<file path="config.mk">
export PLATFORM = asap7
export DESIGN_NAME = sin_voice_sched
export DESIGN_NICKNAME = d
export VERILOG_FILES = /design/src/rtl/mss_pkg.sv /design/src/rtl/voice_phase_acc.sv /design/src/rtl/sin_voice_sched.sv
export SDC_FILE = /design/constraint.sdc
export NUM_CORES = 1
export LEC_CHECK = 0
export ABC_AREA = 0
export BUFFER_PORTS_ARGS = -buffer_cell BUFx2_ASAP7_75t_R
export CORE_ASPECT_RATIO = 0.7
export CORE_UTILIZATION = 45
export CORNER = WC
export DETAILED_ROUTE_END_ITERATION = 16
export PLACE_DENSITY = 0.75
export SETUP_SLACK_MARGIN = 15.0
export SLEW_MARGIN = 20
export SYNTH_ARGS = -nofsm -noshare
export SYNTH_HDL_FRONTEND = slang
export SYNTH_HIERARCHICAL = 1
export SYNTH_MINIMUM_KEEP_SIZE = 0
export SYNTH_SLANG_ARGS = --single-unit
</file>
<file path="constraint.sdc">
# times in ps, capacitances in fF
create_clock -name CLK -period 1110 [get_ports CLK]
set_input_delay 55.5 -clock CLK [delete_from_list [all_inputs] [get_ports CLK]]
set_output_delay 55.5 -clock CLK [all_outputs]
set_load 0.5 [all_outputs]
</file>
<file path="src/rtl/mss_pkg.sv">
// Shared types and helpers for the MSS sine voice scheduler.
package mss_pkg;

    typedef enum logic [1:0] {
        IDLE,
        ISSUE,
        DRAIN,
        OUT
    } sched_state_t;

    localparam int COUNT_SIZE_DEF = 8;
    localparam int ROM_LAST       = 2**COUNT_SIZE_DEF - 1;

    // log2 of a power-of-two voice count; doubles as the mix scale shift
    function automatic int mix_shift(input int n);
        int s;
        s = 0;
        for (int i = 0; i < 8; i++) begin
            if ((1 << s) < n) s++;
        end
        return s;
    endfunction

endpackage

</file>
<file path="src/rtl/voice_phase_acc.sv">
// Per-voice phase accumulator with sine ROM address extraction.
module voice_phase_acc
    import mss_pkg::*;
#(
    parameter int COUNT_SIZE = COUNT_SIZE_DEF,
    parameter int PHASE_W    = 20
) (
    input  logic                  clk_i,
    input  logic                  rst_ni,
    input  logic                  upd_i,
    input  logic                  en_i,
    input  logic [PHASE_W-1:0]    step_i,
    output logic [COUNT_SIZE-1:0] addr_o
);

    logic [PHASE_W-1:0]    phase_q;
    logic [PHASE_W-1:0]    phase_d;
    logic [COUNT_SIZE-1:0] top_w;

    always_comb begin
        phase_d = phase_q;
        if (upd_i) begin
            phase_d = en_i ? phase_q + step_i : '0;
        end
    end

    always_ff @(posedge clk_i or negedge rst_ni) begin
        if (!rst_ni) begin
            phase_q <= '0;
        end else begin
            phase_q <= phase_d;
        end
    end

    // The ROM lacks its all-ones entry, so that address folds onto 0
    assign top_w  = phase_q[PHASE_W-1 -: COUNT_SIZE];
    assign addr_o = (&top_w) ? '0 : top_w;

endmodule

</file>
<file path="src/rtl/sin_voice_sched.sv">
// Time-multiplexes one registered sine ROM across several tone voices
// and mixes their samples into one scaled output sample per tick.
module sin_voice_sched
    import mss_pkg::*;
#(
    parameter int COUNT_SIZE = $clog2(ROM_LAST + 1),
    parameter int NUM_VOICES = 4,
    parameter int PHASE_W    = 20
) (
    input  logic                               CLK,
    input  logic                               RESETn,
    input  logic                               sample_tick,
    input  logic [NUM_VOICES-1:0]              voice_en,
    input  logic [NUM_VOICES-1:0][PHASE_W-1:0] freq_step,
    output logic [COUNT_SIZE-1:0]              rom_addr,
    input  logic [15:0]                        rom_q,
    output logic [15:0]                        sample_out,
    output logic                               sample_valid,
    output logic                               busy,
    output logic                               overrun
);

    localparam int SH = mix_shift(NUM_VOICES);
    localparam int SW = (NUM_VOICES > 1) ? SH : 1;
    localparam int AW = 16 + SH;

    sched_state_t          state_q;
    logic [SW-1:0]         slot_q;
    logic [SW-1:0]         slot_nxt;
    logic [AW-1:0]         acc_q;
    logic [AW-1:0]         add_w;
    logic [AW-1:0]         sum_w;
    logic                  den_q;
    logic [NUM_VOICES-1:0] upd_w;
    logic [COUNT_SIZE-1:0] addr_w [NUM_VOICES];

    for (genvar k = 0; k < NUM_VOICES; k++) begin : g_voice
        assign upd_w[k] = (state_q == ISSUE) && (32'(slot_q) == k);

        voice_phase_acc #(
            .COUNT_SIZE(COUNT_SIZE),
            .PHASE_W   (PHASE_W)
        ) u_acc (
            .clk_i (CLK),
            .rst_ni(RESETn),
            .upd_i (upd_w[k]),
            .en_i  (voice_en[k]),
            .step_i(freq_step[k]),
            .addr_o(addr_w[k])
        );
    end

    assign slot_nxt = slot_q + SW'(1);
    // den_q tracks the enable of the voice whose ROM data is arriving now
    assign add_w    = den_q ? AW'($signed(rom_q)) : '0;
    assign sum_w    = acc_q + add_w;

    always_ff @(posedge CLK or negedge RESETn) begin
        if (!RESETn) begin
            state_q      <= IDLE;
            slot_q       <= '0;
            acc_q        <= '0;
            den_q        <= 1'b0;
            rom_addr     <= '0;
            sample_out   <= '0;
            sample_valid <= 1'b0;
            busy         <= 1'b0;
            overrun      <= 1'b0;
        end else begin
            sample_valid <= 1'b0;
            if (sample_tick && state_q != IDLE) begin
                overrun <= 1'b1;
            end
            unique case (state_q)
                IDLE: begin
                    if (sample_tick) begin
                        acc_q    <= '0;
                        slot_q   <= '0;
                        rom_addr <= addr_w[0];
                        busy     <= 1'b1;
                        state_q  <= ISSUE;
                    end
                end
                ISSUE: begin
                    den_q <= voice_en[slot_q];
                    if (slot_q != '0) begin
                        acc_q <= sum_w;
                    end
                    if (32'(slot_q) == NUM_VOICES - 1) begin
                        state_q <= DRAIN;
                    end else begin
                        slot_q   <= slot_nxt;
                        rom_addr <= addr_w[slot_nxt];
                    end
                end
                DRAIN: begin
                    acc_q        <= sum_w;
                    sample_out   <= sum_w[SH +: 16];
                    sample_valid <= 1'b1;
                    state_q      <= OUT;
                end
                OUT: begin
                    busy    <= 1'b0;
                    state_q <= IDLE;
                end
                default: state_q <= IDLE;
            endcase
        end
    end

endmodule

</file>
==> results.sh, run 1 <==
export IMPL_die_ht_um=20.0
export IMPL_final_nets=1978
export IMPL_rows=66
export IMPL_firstDrtPassIters=4
export IMPL_clock_tree_htree_level_count=4
export IMPL_synthesis_area_per_instance_um2=0.124
export IMPL_critPathCapture="acc_q[16]"
export IMPL_global_route_usage_total_pct=10.0
export IMPL_cts_setup_buffers=0
export IMPL_power_net_switching_mw=0.472
export IMPL_grt_remaining_overflow=0
export IMPL_setup_viol=0
export IMPL_min_period_ps=827
export IMPL_asyncSetResetFlopFracSynth_pct=100
export IMPL_floorplan_initialDensity_pct=45.5
export IMPL_timing_reg2reg_worst_path_depth=12
export IMPL_run_status="finished, final reports clean"
export IMPL_cp_data_arrival_time_ps=905
export IMPL_regToRegStartpoint="den_q"
export IMPL_final_max_slew_violation_count=0
export IMPL_hold_viol_final=0
export IMPL_drv_cap=0
export IMPL_share_seq_of_total_power_pct=22.9
export IMPL_final_hold_worst_slack_ps=6.28
export IMPL_worst_skew_pair_late_latency_ps=118
export IMPL_path_clk_slew_ps=20
export IMPL_transition_time_at_the_pin_with_the_least_slew_margin_ps=242
export IMPL_grt_max_degree=77
export IMPL_hold_path_class="input pin to flip-flop"
export IMPL_worst_setup_path_start_kind="flip-flop"
export IMPL_power_switching_share_pct=42.1
export IMPL_synth_top_area_share_pct=23.8
export IMPL_detailedRoute_firstIterationViolations=460
export IMPL_reg2reg_to="acc_q[16]"
export IMPL_setup_tns_ps=0
export IMPL_post_synth_num_cell_types=44
export IMPL_core_area_um2=456
export IMPL_syn_cell_area_um2=207
export IMPL_number_of_buffers_added_to_fix_hold_violations_after_cts=8
export IMPL_clock_power_share_pct=13.6
export IMPL_ant_nets_after_route=0
export IMPL_timing_final_crit_share_pct=74.5
export IMPL_yosys_register_bits=130
export IMPL_power_ir_vdd_worst_uv=1660
export IMPL_setup_worst_path_class="flip-flop to flip-flop"
export IMPL_postSynthCellCount=1676
export IMPL_grt_pass1_wl_mm=7.29
export IMPL_wire_per_inst_um=2.27
export IMPL_dp_final_hpwl_mm=3.56
export IMPL_post_synth_main_area_contributors="DFFASRHQNx1_ASAP7_75t_R (24%), XNOR2x2_ASAP7_75t_R (8.7%), AO21x1_ASAP7_75t_R (6.4%)"
export IMPL_dieArea_um2=552
export IMPL_critical_path_max_fanout=17
export IMPL_viasPerCell=8.03
export IMPL_cts_max_path_buffers=2
export IMPL_synth_seq_area_share_pct=23.8
export IMPL_diodes=0
export IMPL_ff2ff_setup_slack_ps=283
export IMPL_rsz0062_at_grt="no"
export IMPL_die_x_um=27.7
export IMPL_yosys_cell_count_top_type="INVx1_ASAP7_75t_R"
export IMPL_internal_power_mw=0.647
export IMPL_cts_repair_resize_count=0
export IMPL_cts_made_buffers=17
export IMPL_synth_top_cell_by_area="DFFASRHQNx1_ASAP7_75t_R"
export IMPL_clock_tree_from_tritoncts="built"
export IMPL_clockRootBuffer="BUFx8_ASAP7_75t_R"
export IMPL_cp_end_kind="flip-flop"
export IMPL_layout_filler_cells=2366
export IMPL_cts_num_sinks=130
export IMPL_port_buffers=129
export IMPL_routed_via_count=16500
export IMPL_fmax_ghz=1.21
export IMPL_route_detailed_drc=0
export IMPL_syn_to_final_growth_pct=10.6
export IMPL_critPathRequiredTime_ps=1188
export IMPL_drive_above_1_share_pct=38.0
export IMPL_layout_core_utilization_pct=50.3
export IMPL_synth_cells_most_frequent="INVx1_ASAP7_75t_R (180), AO21x1_ASAP7_75t_R (151), AND2x2_ASAP7_75t_R (139), DFFASRHQNx1_ASAP7_75t_R (130), XNOR2x2_ASAP7_75t_R (112)"
export IMPL_worst_slew_margin_relative_to_its_limit_pct=24.4
export IMPL_wirelength_mm=4.65
export IMPL_finClkSkew_ps=9.69
export IMPL_comb_power_share_pct=63.5
export IMPL_timing_critical_path_from="den_q"
export IMPL_first_global_vias=14600
export IMPL_yosysWarnings=36
export IMPL_total_leakage_power_nw=2300
export IMPL_power_density_nw_per_um2=4890
export IMPL_gpl_wtd_cong=0.620
export IMPL_boundaryPins=130
export IMPL_postSynth_topFlopCell="DFFASRHQNx1_ASAP7_75t_R"
cell usage in the layout, fill, tap and decap left out, drive strengths merged, types with 71 or more instances in the layout:
cell type / instances
XNOR2: 130
DFFASRHQN: 130
OAI21: 79
AND2: 139
NAND2: 71
TIEHI: 130
BUF: 161
INV: 197
OA21: 100
AO21: 155
worst min path at each step:
stage | start | to | slack, ps | cells past startpoint
detailed placement | acc_q[17] | acc_q[17] | 87 | 1
global route | sample_tick | overrun | 1 | 3
global placement | acc_q[17] | acc_q[17] | 82 | 1
floorplan | RESETn | acc_q[0] | 27 | 0
finish | sample_tick | overrun | 6 | 3
CTS | sample_tick | overrun | 1 | 3
per-layer routing:
metal,wire (µm),GRT usage (%),vias to the layer above
M1,-,-,6150
M2,1860,25.0,9181
M3,2140,18.5,995
M4,473,2.79,124
M5,170,2.76,2
M6,2,0,0
M7,0,0,-
logic make-up (layout without fill, tap and decap cells):
family / after synthesis / after routing / synth area share (%)
flip-flops: 130 / 130 / 23.8
XOR/XNOR: 150 / 150 / 11.7
buffers and inverters: 281 / 363 / 7.51
AO/OA/AOI/OAI: 579 / 579 / 32.7
AND/OR/NAND/NOR: 493 / 493 / 21.7
adder cells (fa/ha/maj): 38 / 38 / 2.58
other: 5 / 130 / 0.105
area by class of cell:
type / instances / area (µm²) / share of cell area [%]
Sequential cell: 130 / 49.3 / 21.5
Inverter: 189 / 8.53 / 3.72
Timing Repair Buffer: 142 / 10.5 / 4.57
Multi-Input combinational cell: 1260 / 142 / 62.1
Clock buffer: 19 / 5.69 / 2.48
Tie cell: 130 / 5.69 / 2.48
Tap cell: 166 / 4.84 / 2.11
Clock inverter: 13 / 2.46 / 1.07
flip-flops by register name (all words and copies together) (netlist names):
register and count:
rom_addr 8, acc_q 18, slot_q 2, state_q 2
den_q 1, busy 1, sample_valid 1, g_voice.u_acc/phase_q 80
overrun 1, sample_out 16
power groups by stage:
stage / Clock [mW] / Sequential [mW] / Combinational [mW]
3_3_place_gp: 0 / 0.257 / 0.696
6_report: 0.153 / 0.257 / 0.712
5_1_grt: 0.160 / 0.262 / 0.744
4_1_cts: 0.155 / 0.257 / 0.708
3_5_place_dp: 0 / 0.258 / 0.705
2_1_floorplan: 0 / 0.227 / 0.659
metrics by stage:
stage               cell area [µm²]  instances  power [mW]  setup slack (ps)
finish                          229       2049        1.12               283
global route                    229       2049        1.17               261
CTS                             229       2049        1.12               290
detailed placement              220       2009       0.964               296
global placement                220       2009       0.953               306
floorplan                       213       1801       0.886               222
worst max-delay path, stage by stage, from the launching register on:
cell and delay (ps):
DFFASRHQNx1_ASAP7_75t_R 160, INVx3_ASAP7_75t_R 75, AND2x2_ASAP7_75t_R 58, FAx1_ASAP7_75t_R 55
INVx1_ASAP7_75t_R 35, OA211x2_ASAP7_75t_R 54, OR5x1_ASAP7_75t_R 88, AO211x2_ASAP7_75t_R 41
AO221x1_ASAP7_75t_R 58, OA22x2_ASAP7_75t_R 49, XNOR2x1_ASAP7_75t_R 42, OR3x1_ASAP7_75t_R 56
OAI21x1_ASAP7_75t_R 14
Power figures use the tool's default switching activity.
==> inputs of run 2 (changes only) <==
PLACE_DENSITY = 0.77   (was 0.75)
clock period = 690 ps   (was 1110 ps; I/O delays follow)
==> results.sh, run 2 (same netlist as run 1, synthesis figures left out) <==
export IMPL_hold_viol_final=0
export IMPL_layout_top_registers="g_voice.u_acc/phase_q x80, acc_q x18, sample_out x16"
export IMPL_hold_path_class="input pin to flip-flop"
export IMPL_routed_via_count=17000
export IMPL_timing_reg2reg_worst_path_depth=12
export IMPL_dieArea_um2=552
export IMPL_drive_above_1_share_pct=39.9
export IMPL_port_buffers=129
export IMPL_critPathRequiredTime_ps=770
export IMPL_area_occupied_by_multi_input_gates_um2=142
export IMPL_power_ir_vdd_worst_uv=2630
export IMPL_transition_time_at_the_pin_with_the_least_slew_margin_ps=200
export IMPL_global_route_usage_total_pct=10.3
export IMPL_clock_tree_from_tritoncts="built"
export IMPL_ff2ff_setup_slack_ps=31
export IMPL_diodes=0
export IMPL_layout_filler_cells=2301
export IMPL_power_density_nw_per_um2=7840
export IMPL_grt_pass1_wl_mm=7.51
export IMPL_grt_remaining_overflow=0
export IMPL_most_common_layout_cells="BUFx2_ASAP7_75t_R (191), INVx1_ASAP7_75t_R (179), AO21x1_ASAP7_75t_R (151), AND2x2_ASAP7_75t_R (139)"
export IMPL_boundaryPins=130
export IMPL_critical_path_max_fanout=4
export IMPL_largest_register="g_voice.u_acc/phase_q"
export IMPL_ant_nets_after_route=0
export IMPL_reg2reg_to="acc_q[16]"
export IMPL_wirelength_mm=4.82
export IMPL_wl_m4_um=534
export IMPL_path_clk_slew_ps=22
export IMPL_cts_max_path_buffers=2
export IMPL_grt_max_degree=74
export IMPL_cts_num_sinks=130
export IMPL_timing_final_crit_share_pct=95.6
export IMPL_finalInstanceArea_um2=235
export IMPL_syn_to_final_growth_pct=13.2
export IMPL_clockRootBuffer="BUFx8_ASAP7_75t_R"
export IMPL_route_detailed_drc=0
export IMPL_die_x_um=27.7
export IMPL_largest_reg_flops=80
export IMPL_setup_viol=0
export IMPL_min_period_ps=659
export IMPL_rsz0062_at_grt="no"
export IMPL_gpl_wtd_cong=0.594
export IMPL_whs_path_depth=4
export IMPL_cp_data_arrival_time_ps=739
export IMPL_placedCellCount=2022
export IMPL_viasPerCell=8.07
export IMPL_worst_skew_pair_late_latency_ps=119
export IMPL_finClkSkew_ps=11.0
export IMPL_drv_cap=0
export IMPL_dr_wl_m3_mm=2.25
export IMPL_m2_length_mm=1.89
export IMPL_fmax_ghz=1.52
export IMPL_stdcell_count=2105
export IMPL_timing_critical_path_from="den_q"
export IMPL_final_max_slew_violation_count=0
export IMPL_rows=66
export IMPL_wire_per_inst_um=2.29
export IMPL_total_leakage_power_nw=2380
export IMPL_detailedRoute_firstIterationViolations=481
export IMPL_floorplan_initialDensity_pct=45.5
export IMPL_dp_final_hpwl_mm=3.65
export IMPL_worst_slew_margin_relative_to_its_limit_pct=37.5
export IMPL_dpl_instance_area_um2=222
export IMPL_cp_end_kind="flip-flop"
export IMPL_layout_core_utilization_pct=51.5
export IMPL_regToRegStartpoint="den_q"
export IMPL_setup_worst_path_class="flip-flop to flip-flop"
export IMPL_firstDrtPassIters=4
export IMPL_layout_commonest_cell="BUFx2_ASAP7_75t_R"
export IMPL_final_nets=2034
export IMPL_seqCellArea_um2=49.3
export IMPL_cts_made_buffers=17
export IMPL_first_global_vias=14900
export IMPL_die_ht_um=20.0
export IMPL_worst_setup_path_start_kind="flip-flop"
export IMPL_critPathCapture="acc_q[16]"
export IMPL_clock_tree_htree_level_count=4
export IMPL_run_status="finished, final reports clean"
export IMPL_core_area_um2=456
run 2: where the power goes:
part / switching, mW / internal, mW
clock: 0.112 / 0.147
sequential: 0.114 / 0.294
combinational: 0.560 / 0.610
run 2: cell type report:
type                    instances  share of cell area [%]
multi-input cells            1260                    60.7
clock buffers                  17                    2.26
repair buffers                198                    6.32
clock inverters                15                    1.62
tie cells                     130                    2.42
well taps                     166                    2.06
inverters                     189                    3.64
flip-flops and latches        130                    21.0
run 2: stage by stage:
step / setup TNS (ps) / hold slack (ps) / setup slack (ps) / power, mW
after floorplan: -705 / 6.25 / -112 / 1.43
after global placement: 0 / 70.6 / 21.8 / 1.54
after detailed placement: 0 / 70.6 / 16.1 / 1.56
after CTS: 0 / 0.661 / 16.3 / 1.83
after global routing: 0 / 1.44 / 13.8 / 1.91
final: 0 / 4.04 / 30.7 / 1.84
run 2: worst min path at each step:
stage | from | to | slack (ps)
3_5_place_dp | RESETn | g_voice[0].u_acc/phase_q[9] | 71
4_1_cts | freq_step[68] | g_voice[3].u_acc/phase_q[8] | 0.7
2_1_floorplan | RESETn | acc_q[0] | 6
6_report | freq_step[79] | g_voice[3].u_acc/phase_q[19] | 4
5_1_grt | freq_step[76] | g_voice[3].u_acc/phase_q[16] | 1
3_3_place_gp | RESETn | g_voice[0].u_acc/phase_q[9] | 71
run 2: routing by layer:
layer / global-route usage (%) / vias up / part of all wire (%)
M7: 0 / - / 0
M6: 0 / 0 / 0
M5: 2.56 / 0 / 3.1
M4: 2.57 / 119 / 11
M3: 19.4 / 1164 / 47
M2: 26.1 / 9452 / 39
M1: - / 6262 / -
run 2: timing repair:
action | in CTS | in global routing
hold endpoints to repair | 116 | 0
endpoints found under the setup margin | 1 | 5
hold buffers | 48 | 0
setup buffers | 0 | 3
pin swaps | 0 | 2
run 2: worst max-delay path, cell delays in order, from the launching register on:
cell and delay [ps]:
DFFASRHQNx1_ASAP7_75t_R 97, INVx3_ASAP7_75t_R 21, AND3x4_ASAP7_75t_R 42, FAx1_ASAP7_75t_R 36
INVx1_ASAP7_75t_R 31, OA211x2_ASAP7_75t_R 53, OR5x1_ASAP7_75t_R 85, AO211x2_ASAP7_75t_R 40
AO221x1_ASAP7_75t_R 58, OA22x2_ASAP7_75t_R 48, XNOR2x1_ASAP7_75t_R 42, OR3x1_ASAP7_75t_R 54
OAI21x1_ASAP7_75t_R 14
